File: src/rtl/pipeline_hazard_ctrl_if.sv
// Hazard-controller bundle: ID/EX hazard sources, memory handshake, halt control and
// the stall/flush/PC controls the controller drives back into the pipeline.
interface pipeline_hazard_ctrl_if;
    logic [2:0] i_id_rs1_addr;
    logic [2:0] i_id_rs2_addr;
    logic       i_id_uses_rs1;
    logic       i_id_uses_rs2;
    logic       i_ex_load;
    logic       i_ex_reg_write;
    logic [2:0] i_ex_dest_addr;
    logic       i_ex_branch_taken;
    logic [7:0] i_ex_branch_target;
    logic       i_mem_req;
    logic       i_mem_ready;
    logic       i_halt_req;
    logic       i_resume;

    logic       o_stall_if_id;
    logic       o_stall_id_ex;
    logic       o_stall_ex_mem;
    logic       o_stall_mem_wb;
    logic       o_flush_if_id;
    logic       o_flush_id_ex;
    logic       o_flush_ex_mem;
    logic       o_flush_mem_wb;
    logic       o_pc_write_en;
    logic       o_pc_redirect;
    logic [7:0] o_pc_redirect_target;
    logic       o_halted;
    logic       o_mem_timeout;
    logic [2:0] o_state_out;

    modport master (
        output i_id_rs1_addr, i_id_rs2_addr, i_id_uses_rs1, i_id_uses_rs2,
               i_ex_load, i_ex_reg_write, i_ex_dest_addr, i_ex_branch_taken,
               i_ex_branch_target, i_mem_req, i_mem_ready, i_halt_req, i_resume,
        input  o_stall_if_id, o_stall_id_ex, o_stall_ex_mem, o_stall_mem_wb,
               o_flush_if_id, o_flush_id_ex, o_flush_ex_mem, o_flush_mem_wb,
               o_pc_write_en, o_pc_redirect, o_pc_redirect_target, o_halted,
               o_mem_timeout, o_state_out
    );

    modport slave (
        input  i_id_rs1_addr, i_id_rs2_addr, i_id_uses_rs1, i_id_uses_rs2,
               i_ex_load, i_ex_reg_write, i_ex_dest_addr, i_ex_branch_taken,
               i_ex_branch_target, i_mem_req, i_mem_ready, i_halt_req, i_resume,
        output o_stall_if_id, o_stall_id_ex, o_stall_ex_mem, o_stall_mem_wb,
               o_flush_if_id, o_flush_id_ex, o_flush_ex_mem, o_flush_mem_wb,
               o_pc_write_en, o_pc_redirect, o_pc_redirect_target, o_halted,
               o_mem_timeout, o_state_out
    );
endinterface

File: src/rtl/pipeline_hazard_ctrl.sv
// Central stall/flush sequencer for the 5-stage pipeline (load-use, branch, memory wait, halt/drain).
// Defining HAZARD_PERF_CNT_EN adds saturating load-use / mem-wait / redirect counters.
// state | meaning: RUN normal issue | LU_STALL extra load-use bubbles | MEM_WAIT hold for data memory | DRAIN bubble out before halt | HALTED frozen until resume
module pipeline_hazard_ctrl #(
    parameter int LOAD_USE_BUBBLES = 1,
    parameter int MEM_TIMEOUT      = 15,
    parameter int DRAIN_CYCLES     = 3
) (
    input  logic                 clk,
    input  logic                 rst,
    pipeline_hazard_ctrl_if.slave bus
`ifdef HAZARD_PERF_CNT_EN
    ,
    output logic [15:0]          o_perf_lu_cycles,
    output logic [15:0]          o_perf_mem_cycles,
    output logic [15:0]          o_perf_flush_count
`endif
);

    typedef enum logic [2:0] {
        ST_RUN      = 3'd0,
        ST_LU_STALL = 3'd1,
        ST_MEM_WAIT = 3'd2,
        ST_DRAIN    = 3'd3,
        ST_HALTED   = 3'd4
    } state_t;

    // Down-counters reload so that reaching zero marks the last cycle of each phase.
    localparam logic [7:0] LU_RELOAD = 8'((LOAD_USE_BUBBLES > 1) ? LOAD_USE_BUBBLES - 2 : 0);
    localparam logic [7:0] MW_RELOAD = 8'((MEM_TIMEOUT > 0) ? MEM_TIMEOUT - 1 : 0);
    localparam logic [7:0] DR_RELOAD = 8'((DRAIN_CYCLES > 0) ? DRAIN_CYCLES - 1 : 0);

    state_t     r_state, w_next_state;
    logic [7:0] r_cnt, w_next_cnt;
    logic       r_mem_timeout, w_set_timeout;
    logic       w_lu_hazard, w_mem_wait, w_run_eval, w_allow_mw, w_lu_active;
    logic [3:0] w_stall, w_flush;
    logic       w_pc_write_en, w_pc_redirect, w_halted;

    assign w_lu_hazard = bus.i_ex_load & bus.i_ex_reg_write &
                         ((bus.i_id_uses_rs1 & (bus.i_id_rs1_addr == bus.i_ex_dest_addr)) |
                          (bus.i_id_uses_rs2 & (bus.i_id_rs2_addr == bus.i_ex_dest_addr)));
    assign w_mem_wait  = bus.i_mem_req & ~bus.i_mem_ready;

    always_comb begin
        w_next_state  = r_state;
        w_next_cnt    = r_cnt;
        w_set_timeout = 1'b0;
        w_stall       = 4'b0000;
        w_flush       = 4'b0000;
        w_pc_write_en = 1'b1;
        w_pc_redirect = 1'b0;
        w_halted      = 1'b0;
        w_lu_active   = 1'b0;
        w_run_eval    = 1'b0;
        w_allow_mw    = 1'b1;

        case (r_state)
            ST_RUN: w_run_eval = 1'b1;
            ST_LU_STALL: begin
                if (w_mem_wait) begin
                    w_stall = 4'b0111; w_flush = 4'b1000; w_pc_write_en = 1'b0;
                    w_next_state = ST_MEM_WAIT; w_next_cnt = MW_RELOAD;
                end else begin
                    w_stall = 4'b0001; w_flush = 4'b0010; w_pc_write_en = 1'b0;
                    w_lu_active = 1'b1;
                    if (r_cnt == 8'd0) w_next_state = ST_RUN;
                    else               w_next_cnt = r_cnt - 8'd1;
                end
            end
            ST_MEM_WAIT: begin
                if (bus.i_mem_ready || r_cnt == 8'd0) begin
                    w_set_timeout = ~bus.i_mem_ready;
                    w_run_eval    = 1'b1;
                    w_allow_mw    = 1'b0;
                end else begin
                    w_stall = 4'b0111; w_flush = 4'b1000; w_pc_write_en = 1'b0;
                    w_next_cnt = r_cnt - 8'd1;
                end
            end
            ST_DRAIN: begin
                if (w_mem_wait) begin
                    w_stall = 4'b0111; w_flush = 4'b1000; w_pc_write_en = 1'b0;
                    w_next_state = ST_MEM_WAIT; w_next_cnt = MW_RELOAD;
                end else begin
                    w_stall = 4'b0001; w_flush = 4'b0010; w_pc_write_en = 1'b0;
                    if (r_cnt == 8'd0) w_next_state = ST_HALTED;
                    else               w_next_cnt = r_cnt - 8'd1;
                end
            end
            ST_HALTED: begin
                w_stall = 4'b1111; w_pc_write_en = 1'b0; w_halted = 1'b1;
                if (bus.i_resume) w_next_state = ST_RUN;
            end
            default: w_next_state = ST_RUN;
        endcase

        if (w_run_eval) begin
            if (w_allow_mw && w_mem_wait) begin
                w_stall = 4'b0111; w_flush = 4'b1000; w_pc_write_en = 1'b0;
                w_next_state = ST_MEM_WAIT; w_next_cnt = MW_RELOAD;
            end else if (bus.i_ex_branch_taken) begin
                w_flush = 4'b0011; w_pc_redirect = 1'b1;
                w_next_state = ST_RUN;
            end else if (w_lu_hazard) begin
                w_stall = 4'b0001; w_flush = 4'b0010; w_pc_write_en = 1'b0;
                w_lu_active = 1'b1;
                if (LOAD_USE_BUBBLES > 1) begin
                    w_next_state = ST_LU_STALL; w_next_cnt = LU_RELOAD;
                end else begin
                    w_next_state = ST_RUN;
                end
            end else if (bus.i_halt_req) begin
                w_stall = 4'b0001; w_flush = 4'b0010; w_pc_write_en = 1'b0;
                w_next_state = ST_DRAIN; w_next_cnt = DR_RELOAD;
            end else begin
                w_next_state = ST_RUN;
            end
            // A memory release always returns to RUN, whatever the release cycle asked for.
            if (r_state == ST_MEM_WAIT) w_next_state = ST_RUN;
        end

        if (rst) begin
            w_stall       = 4'b0000;
            w_flush       = 4'b0000;
            w_pc_write_en = 1'b0;
            w_pc_redirect = 1'b0;
            w_halted      = 1'b0;
            w_lu_active   = 1'b0;
        end
    end

    always_ff @(posedge clk or posedge rst) begin
        if (rst) begin
            r_state       <= ST_RUN;
            r_cnt         <= 8'd0;
            r_mem_timeout <= 1'b0;
        end else begin
            r_state <= w_next_state;
            r_cnt   <= w_next_cnt;
            if (w_set_timeout) r_mem_timeout <= 1'b1;
        end
    end

    assign bus.o_stall_if_id        = w_stall[0];
    assign bus.o_stall_id_ex        = w_stall[1];
    assign bus.o_stall_ex_mem       = w_stall[2];
    assign bus.o_stall_mem_wb       = w_stall[3];
    assign bus.o_flush_if_id        = w_flush[0];
    assign bus.o_flush_id_ex        = w_flush[1];
    assign bus.o_flush_ex_mem       = w_flush[2];
    assign bus.o_flush_mem_wb       = w_flush[3];
    assign bus.o_pc_write_en        = w_pc_write_en;
    assign bus.o_pc_redirect        = w_pc_redirect;
    assign bus.o_pc_redirect_target = w_pc_redirect ? bus.i_ex_branch_target : 8'h00;
    assign bus.o_halted             = w_halted;
    assign bus.o_mem_timeout        = r_mem_timeout;
    assign bus.o_state_out          = r_state;

`ifdef HAZARD_PERF_CNT_EN
    logic [15:0] r_perf_lu, r_perf_mem, r_perf_flush;

    always_ff @(posedge clk or posedge rst) begin
        if (rst) begin
            r_perf_lu    <= 16'd0;
            r_perf_mem   <= 16'd0;
            r_perf_flush <= 16'd0;
        end else begin
            if (w_lu_active && r_perf_lu != 16'hFFFF)                r_perf_lu    <= r_perf_lu + 16'd1;
            if (r_state == ST_MEM_WAIT && r_perf_mem != 16'hFFFF)    r_perf_mem   <= r_perf_mem + 16'd1;
            if (w_pc_redirect && r_perf_flush != 16'hFFFF)           r_perf_flush <= r_perf_flush + 16'd1;
        end
    end

    assign o_perf_lu_cycles   = r_perf_lu;
    assign o_perf_mem_cycles  = r_perf_mem;
    assign o_perf_flush_count = r_perf_flush;
`else
    logic w_unused_lu_active;
    assign w_unused_lu_active = w_lu_active;
`endif

endmodule
File: src/flat_wrapper.sv
// flat-port wrapper written by rule: the top's interface ports become plain ports
module pipeline_hazard_ctrl_flat 
#(
    parameter int LOAD_USE_BUBBLES = 1,
    parameter int MEM_TIMEOUT      = 15,
    parameter int DRAIN_CYCLES     = 3
)
  (clk, rst, bus_i_id_rs1_addr, bus_i_id_rs2_addr, bus_i_id_uses_rs1, bus_i_id_uses_rs2, bus_i_ex_load, bus_i_ex_reg_write, bus_i_ex_dest_addr, bus_i_ex_branch_taken, bus_i_ex_branch_target, bus_i_mem_req, bus_i_mem_ready, bus_i_halt_req, bus_i_resume, bus_o_stall_if_id, bus_o_stall_id_ex, bus_o_stall_ex_mem, bus_o_stall_mem_wb, bus_o_flush_if_id, bus_o_flush_id_ex, bus_o_flush_ex_mem, bus_o_flush_mem_wb, bus_o_pc_write_en, bus_o_pc_redirect, bus_o_pc_redirect_target, bus_o_halted, bus_o_mem_timeout, bus_o_state_out);
  pipeline_hazard_ctrl_if bus_i ();
  input  logic clk;
  input  logic rst;
  input wire logic [$bits(bus_i.i_id_rs1_addr)-1:0] bus_i_id_rs1_addr;
  input wire logic [$bits(bus_i.i_id_rs2_addr)-1:0] bus_i_id_rs2_addr;
  input wire logic [$bits(bus_i.i_id_uses_rs1)-1:0] bus_i_id_uses_rs1;
  input wire logic [$bits(bus_i.i_id_uses_rs2)-1:0] bus_i_id_uses_rs2;
  input wire logic [$bits(bus_i.i_ex_load)-1:0] bus_i_ex_load;
  input wire logic [$bits(bus_i.i_ex_reg_write)-1:0] bus_i_ex_reg_write;
  input wire logic [$bits(bus_i.i_ex_dest_addr)-1:0] bus_i_ex_dest_addr;
  input wire logic [$bits(bus_i.i_ex_branch_taken)-1:0] bus_i_ex_branch_taken;
  input wire logic [$bits(bus_i.i_ex_branch_target)-1:0] bus_i_ex_branch_target;
  input wire logic [$bits(bus_i.i_mem_req)-1:0] bus_i_mem_req;
  input wire logic [$bits(bus_i.i_mem_ready)-1:0] bus_i_mem_ready;
  input wire logic [$bits(bus_i.i_halt_req)-1:0] bus_i_halt_req;
  input wire logic [$bits(bus_i.i_resume)-1:0] bus_i_resume;
  output wire logic [$bits(bus_i.o_stall_if_id)-1:0] bus_o_stall_if_id;
  output wire logic [$bits(bus_i.o_stall_id_ex)-1:0] bus_o_stall_id_ex;
  output wire logic [$bits(bus_i.o_stall_ex_mem)-1:0] bus_o_stall_ex_mem;
  output wire logic [$bits(bus_i.o_stall_mem_wb)-1:0] bus_o_stall_mem_wb;
  output wire logic [$bits(bus_i.o_flush_if_id)-1:0] bus_o_flush_if_id;
  output wire logic [$bits(bus_i.o_flush_id_ex)-1:0] bus_o_flush_id_ex;
  output wire logic [$bits(bus_i.o_flush_ex_mem)-1:0] bus_o_flush_ex_mem;
  output wire logic [$bits(bus_i.o_flush_mem_wb)-1:0] bus_o_flush_mem_wb;
  output wire logic [$bits(bus_i.o_pc_write_en)-1:0] bus_o_pc_write_en;
  output wire logic [$bits(bus_i.o_pc_redirect)-1:0] bus_o_pc_redirect;
  output wire logic [$bits(bus_i.o_pc_redirect_target)-1:0] bus_o_pc_redirect_target;
  output wire logic [$bits(bus_i.o_halted)-1:0] bus_o_halted;
  output wire logic [$bits(bus_i.o_mem_timeout)-1:0] bus_o_mem_timeout;
  output wire logic [$bits(bus_i.o_state_out)-1:0] bus_o_state_out;
  assign bus_i.i_id_rs1_addr = bus_i_id_rs1_addr;
  assign bus_i.i_id_rs2_addr = bus_i_id_rs2_addr;
  assign bus_i.i_id_uses_rs1 = bus_i_id_uses_rs1;
  assign bus_i.i_id_uses_rs2 = bus_i_id_uses_rs2;
  assign bus_i.i_ex_load = bus_i_ex_load;
  assign bus_i.i_ex_reg_write = bus_i_ex_reg_write;
  assign bus_i.i_ex_dest_addr = bus_i_ex_dest_addr;
  assign bus_i.i_ex_branch_taken = bus_i_ex_branch_taken;
  assign bus_i.i_ex_branch_target = bus_i_ex_branch_target;
  assign bus_i.i_mem_req = bus_i_mem_req;
  assign bus_i.i_mem_ready = bus_i_mem_ready;
  assign bus_i.i_halt_req = bus_i_halt_req;
  assign bus_i.i_resume = bus_i_resume;
  assign bus_o_stall_if_id = bus_i.o_stall_if_id;
  assign bus_o_stall_id_ex = bus_i.o_stall_id_ex;
  assign bus_o_stall_ex_mem = bus_i.o_stall_ex_mem;
  assign bus_o_stall_mem_wb = bus_i.o_stall_mem_wb;
  assign bus_o_flush_if_id = bus_i.o_flush_if_id;
  assign bus_o_flush_id_ex = bus_i.o_flush_id_ex;
  assign bus_o_flush_ex_mem = bus_i.o_flush_ex_mem;
  assign bus_o_flush_mem_wb = bus_i.o_flush_mem_wb;
  assign bus_o_pc_write_en = bus_i.o_pc_write_en;
  assign bus_o_pc_redirect = bus_i.o_pc_redirect;
  assign bus_o_pc_redirect_target = bus_i.o_pc_redirect_target;
  assign bus_o_halted = bus_i.o_halted;
  assign bus_o_mem_timeout = bus_i.o_mem_timeout;
  assign bus_o_state_out = bus_i.o_state_out;
  pipeline_hazard_ctrl #(.LOAD_USE_BUBBLES(LOAD_USE_BUBBLES), .MEM_TIMEOUT(MEM_TIMEOUT), .DRAIN_CYCLES(DRAIN_CYCLES)) u_core (.clk(clk), .rst(rst), .bus(bus_i));
endmodule
File: config.mk
export PLATFORM = asap7
export DESIGN_NAME = pipeline_hazard_ctrl_flat
export DESIGN_NICKNAME = d
export VERILOG_FILES = /design/src/rtl/pipeline_hazard_ctrl_if.sv /design/src/rtl/pipeline_hazard_ctrl.sv /design/src/flat_wrapper.sv
export SDC_FILE = /design/constraint.sdc
export NUM_CORES = 1
export LEC_CHECK = 0
export BUFFER_PORTS_ARGS = -buffer_cell BUFx2_ASAP7_75t_R
export CAP_MARGIN = 20
export CORE_AREA = 1 1 6.7 7.5
export CORNER = BC
export DETAILED_ROUTE_END_ITERATION = 12
export DIE_AREA = 0 0 7.7 8.5
export PLACE_DENSITY = 0.78
export SLEW_MARGIN = 20
export SYNTH_ARGS = -nofsm -noshare
export SYNTH_HDL_FRONTEND = slang
export SYNTH_SLANG_ARGS = --single-unit
export TNS_END_PERCENT = 50
File: constraint.sdc
# times in ps, capacitances in fF
create_clock -name clk -period 210 [get_ports clk]
set_input_delay 21 -clock clk [delete_from_list [all_inputs] [get_ports clk]]
set_output_delay 21 -clock clk [all_outputs]
set_load 1 [all_outputs]
## Word-level counts from Yosys, hierarchy flattened

Cells that the tools add are included.

- Logic and storage cells: 88
- Output and inout port bits: 23
- Register bits: 12

- $add $sub $neg: 1
- Reduce and logical (&&, ||, !) cells: 8
- Eq/ne operators: 10
- Bitwise operators: 7
- Mux-type cells: 59

Operators by type and width:

| operator | number |
|---|---|
| 2-to-1 mux 8 bit | 9 |
| 2-to-1 mux 4 bit | 14 |
| 2-to-1 mux 3 bit | 12 |
| 2-to-1 mux 1 bit | 17 |
| one-hot mux 8 bit (2 select lines) | 1 |
| one-hot mux 3 bit (4 select lines) | 1 |
| one-hot mux 4 bit (3 select lines) | 1 |
| logical NOT 8 bit | 1 |
| != test 4 x 1 -> 1 bit, second input constant | 2 |
| one-hot mux 4 bit (2 select lines) | 1 |
| subtractor 8 x 1 -> 8 bit, second input constant | 1 |
| equality test 3 x 2 -> 1 bit, second input constant | 2 |
| equality test 3 bit | 2 |
| AND 1 bit | 5 |
| one-hot mux 1 bit (2 select lines) | 2 |
| AND reduction 4 bit | 1 |
| OR reduction 2 bit | 2 |
| equality test 3 x 1 -> 1 bit, second input constant | 1 |
| equality test 3 bit, second input constant | 1 |
| logical NOT 3 bit | 1 |
| != test 3 x 2 -> 1 bit, second input constant | 1 |
| OR reduction 3 bit | 1 |
| 2-to-1 mux 2 bit | 1 |
| != test 2 x 1 -> 1 bit, second input constant | 1 |
| 4 further kinds | 4 |

## Logic depth before layout (Yosys ltp)

Gate-level depths: netlist (run 1).

- Depth after elaboration: 10
- Gate-level depth with buffers: 7
- Gate-level depth less buffers: 5

## Worst setup path after synthesis (run 1)

No wires, ideal clock.

- Kind: reg2out
- Start: register u_core.r_cnt[1]
- End: output port bus_o_pc_redirect_target[0]
- Slack: 12.4 ps
- Path buffers: 1
- Stages on the path, launching flop included: 7
- Data arrival time: 176.6 ps
- Cells stage by stage: DFFASRHQNx1 > AND4x1 > AO21x1 > AND3x1 > AND3x1 > BUFx3 > AND2x2

- Cells in the longest elaborated chain, start to end: 9
- Elaborated cells on any way between the ends: 11
- Those cells by class: mux: 8; reduce/logical: 3

Ends and longest elaborated chain:

| what | line | RTL |
|---|---|---|
| start, declared | pipeline_hazard_ctrl.sv:34 | `logic [7:0] r_cnt, w_next_cnt;` |
| start signal, assigned | pipeline_hazard_ctrl.sv:140 | `r_cnt <= w_next_cnt;` |
| logical NOT 8 bit (*) | pipeline_hazard_ctrl.sv:72 | `if (bus.i_mem_ready \|\| r_cnt == 8'd0) begin` |
| logical OR 1 bit (*) | pipeline_hazard_ctrl.sv:72 |  |
| 2-to-1 mux 1 bit | pipeline_hazard_ctrl.sv:72 |  |
| 2-to-1 mux 1 bit | pipeline_hazard_ctrl.sv:58 | `case (r_state)` |
| logical AND 1 bit | pipeline_hazard_ctrl.sv:99 | `if (w_allow_mw && w_mem_wait) begin` |
| 2-to-1 mux 1 bit | pipeline_hazard_ctrl.sv:99 |  |
| 2-to-1 mux 1 bit (*) | pipeline_hazard_ctrl.sv:98 | `if (w_run_eval) begin` |
| 2-to-1 mux 1 bit (*) | pipeline_hazard_ctrl.sv:123 | `if (rst) begin` |
| 2-to-1 mux 8 bit (*) | pipeline_hazard_ctrl.sv:155 | `assign bus.o_pc_redirect_target = w_pc_redirect ? bus.i_ex_branch_target : 8'h00;` |
| end, declared | flat_wrapper.sv:35 | `output wire logic [$bits(bus_i.o_pc_redirect_target)-1:0] bus_o_pc_redirect_target;` |

Mark *: on every way between the ends. The rest lies on a longest branch, timed or not.

## Final worst setup path (run 1)

- Start: register u_core.r_state[2] (netlist: u_core.bus.o_state_out[2])
- End: output port bus_o_pc_redirect_target[5]

- Cells in the longest elaborated chain, start to end: 7
- Elaborated cells on any way between the ends: 9
- Those cells by class: eq/ne: 1; mux: 6; reduce/logical: 2

Ends and longest elaborated chain:

| what | line | RTL |
|---|---|---|
| start, declared | pipeline_hazard_ctrl.sv:33 | `state_t r_state, w_next_state;` |
| start signal, assigned | pipeline_hazard_ctrl.sv:139 | `r_state <= w_next_state;` |
| equality test 3 x 2 -> 1 bit | pipeline_hazard_ctrl.sv:58 |  |
| 2-to-1 mux 1 bit | pipeline_hazard_ctrl.sv:58 |  |
| logical AND 1 bit | pipeline_hazard_ctrl.sv:99 |  |
| 2-to-1 mux 1 bit | pipeline_hazard_ctrl.sv:99 |  |
| 2-to-1 mux 1 bit (*) | pipeline_hazard_ctrl.sv:98 |  |
| 2-to-1 mux 1 bit (*) | pipeline_hazard_ctrl.sv:123 |  |
| 2-to-1 mux 8 bit (*) | pipeline_hazard_ctrl.sv:155 |  |

Marked as above.

==> results of run 1 <==
-- kinds of logic after synthesis --
kind of cell    count (synthesis)  share of synthesized area, %
compound gates                 38                         26.87
xor+xnor                        6                         5.685
buf+inv                        27                         9.216
flops                          12                         26.87
other cells                     2                        0.5168
simple gates                   52                         30.84
-- placed cells by master, fill, tap and decap left out, types with 3 or more instances in the layout --
cell type and instances:
DFFASRHQNx1 12, INVx1 17, BUFx3 32, OR3x1 4
AND2x2 11, NAND3x1 3, NAND2x1 7, TIEHIx1 12
AND4x2 4, AND3x4 3, XNOR2x2 6, BUFx2 46
AO21x1 5, AOI21x1 3, OA21x2 13, AND3x1 4
OA211x2 6, AND4x1 4
-- worst max path at each step --
stage | from | endpoint | slack (ps) | cells past startpoint
final | u_core.bus.o_state_out[2] | bus_o_pc_redirect_target[5] | -7 | 7
after global routing | u_core.bus.o_state_out[2] | bus_o_pc_redirect_target[1] | -13 | 7
after CTS | u_core.bus.o_state_out[2] | bus_o_pc_redirect_target[1] | -6 | 7
after detailed placement | u_core.r_cnt[6] | bus_o_pc_redirect_target[1] | 2 | 6
after global placement | u_core.r_cnt[6] | bus_o_pc_redirect_target[1] | 6 | 6
after floorplan | u_core.r_cnt[1] | bus_o_pc_redirect_target[0] | 12 | 6
-- where the power goes --
part / switching, W / internal, W / leakage [nW]
sequential: 0.0000196 / 0.000120 / 1.31
combinational: 0.000324 / 0.000368 / 14.7
clock: 0.0000262 / 0.0000193 / 0.130
-- Yosys cell counts (6+ instances only) --
cell type | n | area [sq um]
OA211x2 | 6 | 0.6998
AND3x1 | 6 | 0.5249
NAND2x1 | 8 | 0.6998
XNOR2x2 | 6 | 0.9623
AO21x1 | 6 | 0.5249
OA21x2 | 13 | 1.327
AND2x2 | 13 | 1.137
DFFASRHQNx1 | 12 | 4.549
INVx1 | 17 | 0.7436
-- sequential cells by signal (all words and copies together), names as in the netlist --
signal	flops
u_core.bus.o_mem_timeout	1
u_core.r_cnt	8
u_core.bus.o_state_out	3
-- cell type report --
| class | count | share of cell area (%) |
|---|---|---|
| Multi-Input combinational cell | 97 | 45.21 |
| Timing Repair Buffer | 77 | 24.78 |
| Sequential cell | 12 | 18.11 |
| Tap cell | 46 | 5.340 |
| Inverter | 19 | 3.424 |
| Tie cell | 13 | 2.263 |
| Clock buffer | 3 | 0.8706 |
-- stage by stage --
step           cells  hold WS [ps]  instance area, sq um  setup TNS, ps  total power (W)
2_1_floorplan    148         16.41                 17.41              0        0.0005887
5_1_grt          267         6.205                 25.12         -145.8        0.0009022
3_5_place_dp     246         33.23                 22.64              0        0.0007185
6_report         267         7.554                 25.12         -71.45        0.0008773
3_3_place_gp     246         32.87                 22.64              0        0.0007102
4_1_cts          263         7.014                 24.67         -52.82        0.0008419
-- per-layer routing --
layer	up-vias	share of wire, %	routed length [um]	GRT usage [%]
M1	634	-	-	-
M2	835	32	149	17.28
M3	122	49	229	17.61
M4	24	11	52	3.057
M5	0	6.7	31	3.133
M6	0	0	0	0
M7	-	0	0	0
-- worst register-to-register path, stage delays in order (launching register included) --
cell and delay [ps]:
DFFASRHQNx1 44, AND4x2 29, BUFx3 18, AOI221x1 23, AND3x2 23, OR4x1 26
OA211x2 27
-- timing repair --
item,CTS,global route
gates resized for setup,12,6
endpoints found under the hold margin,1,0
hold buffers,1,0
endpoints found under the setup margin,16,15
setup buffers,12,5
cloned,1,0
pin swaps,9,10
==> results.txt, run 1 <==
Status: complete, but fails checks
Max-Cap Viols: 0
R2R setup slack: 17 ps
Reg clk slew, reported paths: 14 ps
Ys flop type: DFFASRHQNx1
Area delta synth->final: 48.41%
Post-layout min period: 217.3 ps
Slew @ Worst Pin: 47.73 ps
Synthesized instance count: 137
Share of layout cells above drive strength 1: 62.44%
Final core occ: 71.35%
Clock Latency Late Sink: 30 ps
Pleak: 16.18 nW
Total grt overflow: 0
Largest net degree at the start of global routing: 15
RSZ-0062 raised after global routing: true
First-pass GRT wire length: 717 um
CP max stage cell: DFFASRHQNx1
1st-iter DRT viols: 46
Pre-CTS WS: 2.265 ps
Synthesized area: 16.93 sq um
Critical Path Sink Type: output port
Power Dens Cells: 34920 nW/um^2
Post-Route WL: 463 um
WP buf/inv: 2
Failing checks: negative setup slack
Crit path max fanout: 5
Reg2reg end: u_core.r_cnt[2]
Min-Delay Path Depth: 3
Top Ports: 51
ANT cells: 0
YS warnings: 1
Vias: 1615
Crit-path max cell delay: 46 ps
Fmax: 4602 MHz
CTS root buffer: BUFx2
Fin Clk Skew: 2.051 ps
DRC: 0
Maximum VDD drop: 0.01866 V
Vias per std cell: 6.049
Initial Util: 48.07%
Worst R2R Path Depth: 6
Final period util: 103.5%
H-Tree Level Count: 1
Layout net count: 251
Number of I/O port buffers: 49
DIE AREA: 65.45 sq um
FILL cells: 172
CTS Buf Count: 3
Row count: 23
Critical Path RT: 189 ps
Post-DRT Antenna Nets: 0
Crit-path cells: BUFx3, NAND3x1, OR3x1, AND3x4, AND3x4, AND2x2, BUFx2
Sequential fraction of the synthesis area: 26.87%
Clk sink count: 12
Core area: 35.21 sq um
Worst R2R Start: u_core.r_cnt[4]
CP dominant cell by count: AND3x4
Routed WL per cell: 1.734 um
Gr usage total: 8.472%
Multi-input logic area: 11.36 sq um
Synth async-reset ratio: 100.0%
Hold EP: u_core.bus.o_state_out[2]
Clock Path Buffers: 2
Crit path kind: flop to output port
Final setup fails: 13
First-pass detailed-route iteration total: 4
Post-synth cell types: 36
Post-route setup slack: -7.320 ps
Crit path launch type: flop
Placer Congestion: 0.5183
Die H: 8.500 um
Dpl hpwl: 346 um
TritonCTS clock tree: done
Post-Syn Area per Cell: 0.1236 sq um
Flops & latches, synth: 12
Max-slew headroom: 85.08%
Final slew viol count: 0
CP delay by family, top: simple AND/OR/NAND/NOR gates
Min-delay src: bus_i_resume
Fin. Hold Viols: 0
Crit path DAT: 196 ps
Seq. cell area: 4.549 sq um
Vias in the first global route: 1569
Die width: 7.700 um
Hold crit path type: primary input to flop
(Power assumes the default switching activity.)
==> run 2: changes to the inputs <==
Settings changed: CORE_AREA 1 1 6.7 7.5 to 0.5 0.5 6.2 7, DIE_AREA 0 0 7.7 8.5 to 0 0 6.7 7.5, SKIP_CTS_REPAIR_TIMING set to 1.
==> run 2 against run 1 <==
Net effect:
- global-route usage up 0.87 points
- sequential cell count unchanged
- sequential power up 4%
- die area down 23%
- worst setup slack worse by 3.0 ps
- power up 1.6%
- cell count down 0.75%
- routed wire length down 7.6%
- critical endpoint is now bus_o_pc_redirect_target[1]
- the run still ends with negative setup slack unresolved
- sequential share of layout area down 0.34 points
- utilization up 2.1 points
- clock power up 52%
==> results.txt, run 2 (synthesis results as in run 1) <==
FILL cells: 170
First-pass detailed-route iteration total: 2
Top Ports: 51
Dpl hpwl: 320 um
Initial Util: 48.54%
CP dominant cell by count: AND3x4
CTS Buf Count: 3
Critical Path Sink Type: output port
Seq. cell area: 4.549 sq um
CP max stage cell: DFFASRHQNx1
Placement Cell Area: 22.88 sq um
Clock Latency Late Sink: 31 ps
Worst R2R Start: u_core.bus.o_state_out[1]
Pleak: 16.75 nW
Multi-input logic area: 11.59 sq um
H-Tree Level Count: 1
Reg2reg end: u_core.r_cnt[2]
Wire length on M3: 228 um
Fmax: 4539 MHz
TritonCTS clock tree: done
Fin Clk Skew: 2.400 ps
Hold crit path type: primary input to flop
Worst Setup SP: u_core.bus.o_state_out[0]
1st-iter DRT viols: 19
Max-slew headroom: 85.49%
Total grt overflow: 0
WP buf/inv: 1
Failing checks: negative setup slack
Crit-path max cell delay: 53 ps
Reg clk slew, reported paths: 15 ps
Design area: 25.60 sq um
Crit path DAT: 199 ps
Post-route setup slack: -10.32 ps
Slew @ Worst Pin: 46.44 ps
Crit path kind: flop to output port
DRC: 0
Final setup fails: 13
Worst R2R Path Depth: 7
ANT cells: 0
Row count: 23
Share of layout cells above drive strength 1: 62.10%
Routed M2 length: 127 um
R2R setup slack: 5 ps
Crit path launch type: flop
Maximum VDD drop: 0.02091 V
DIE AREA: 50.25 sq um
Vias: 1625
Die width: 6.700 um
Critical Path RT: 189 ps
Final slew viol count: 0
Vias per std cell: 6.132
Most frequent cells in the layout: BUFx2 (43), BUFx3 (27), INVx1 (17)
Number of I/O port buffers: 49
Critical Path Stages: 6
Gr usage total: 9.345%
Die H: 7.500 um
Max-Cap Viols: 0
Routed length on M4: 55 um
Clk sink count: 12
Largest net degree at the start of global routing: 15
Crit path max fanout: 5
Largest Register: u_core.r_cnt
Post-Route WL: 428 um
Top sig layer: M5
RSZ-0062 raised after global routing: true
Largest register FFs: 8
First-pass GRT wire length: 598 um
Critical Path End: bus_o_pc_redirect_target[1]
Final period util: 104.9%
Status: complete, but fails checks
Crit-path cells: NAND3x1, OR3x1, AND3x4, AND3x4, AND2x2, BUFx2
Commonest non-fill, non-tap cell in the layout: BUFx2
Layout net count: 248
Clock Path Buffers: 2
Post-route setup TNS: -101.6 ps
Power Dens Cells: 34800 nW/um^2
Placer Congestion: 0.4780
Area delta synth->final: 51.25%
CP delay by family, top: simple AND/OR/NAND/NOR gates
Post-layout min period: 220.3 ps
Post-DRT Antenna Nets: 0
CTS root buffer: BUFx2
Core area: 34.88 sq um
Fin. Hold Viols: 0
Routed WL per cell: 1.615 um
Vias in the first global route: 1454
==> run 2: changes by cell type in the layout (fill, tap and decap cells not counted) <==
cell / previous run / this run
BUFx8: 0 / 1
BUFx6f: 2 / 7
BUFx2: 46 / 43
AND2x4: 2 / 6
BUFx3: 32 / 27
AND2x2: 11 / 7
==> run 2: how the worst min path moves through the flow <==
stage	from	slack (ps)	endpoint	depth (start not counted)
2_1_floorplan	bus_i_mem_req	16	u_core.bus.o_state_out[0]	1
3_3_place_gp	bus_i_mem_req	33	u_core.bus.o_state_out[0]	2
3_5_place_dp	bus_i_mem_req	33	u_core.bus.o_state_out[0]	2
4_1_cts	bus_i_mem_req	-1	u_core.bus.o_state_out[0]	2
5_1_grt	bus_i_resume	5	u_core.bus.o_state_out[2]	3
6_report	bus_i_resume	6	u_core.bus.o_state_out[2]	3
==> run 2: area by class of cell <==
type	count	area share, %
inverter	19	3.360
sequential	12	17.77
timing repair buffer	74	24.60
clock buffer	4	1.538
multi-input combinational	97	45.27
tap	46	5.239
tie	13	2.221
==> run 2: routing by layer <==
layer	global-route usage, %	vias to the layer above
M1	-	629
M2	19.76	843
M3	19.19	126
M4	3.229	27
M5	3.331	0
M6	0	0
M7	0	-
==> run 2: worst register-to-register path: cells and delay by family, from the launching register on <==
family	cells	stage delay [ps]
buffers and inverters	2	30
DFF	1	54
and+or+nand+nor	3	72
AOI/OAI and AO/OA	2	46
==> run 2: through the flow <==
stage	std cells	util, %	setup WS, ps	hold slack (ps)	total power [W]
floorplan	148	-	12.39	16.41	0.0005887
global placement	248	65.59	11.14	32.96	0.0007197
detailed placement	248	65.59	7.117	32.95	0.0007262
CTS	252	66.72	-28.83	-1.290	0.0007953
global route	265	73.41	-16.23	4.974	0.0009168
finish	265	73.41	-10.32	6.301	0.0008910
==> run 2: where the power goes <==
| part | internal (W) | total (W) | switching [W] |
|---|---|---|---|
| combinational | 0.000364 | 0.000677 | 0.000313 |
| clock | 0.0000405 | 0.0000691 | 0.0000286 |
| sequential | 0.000120 | 0.000145 | 0.0000245 |
| total | 0.000525 | 0.000891 | 0.000366 |
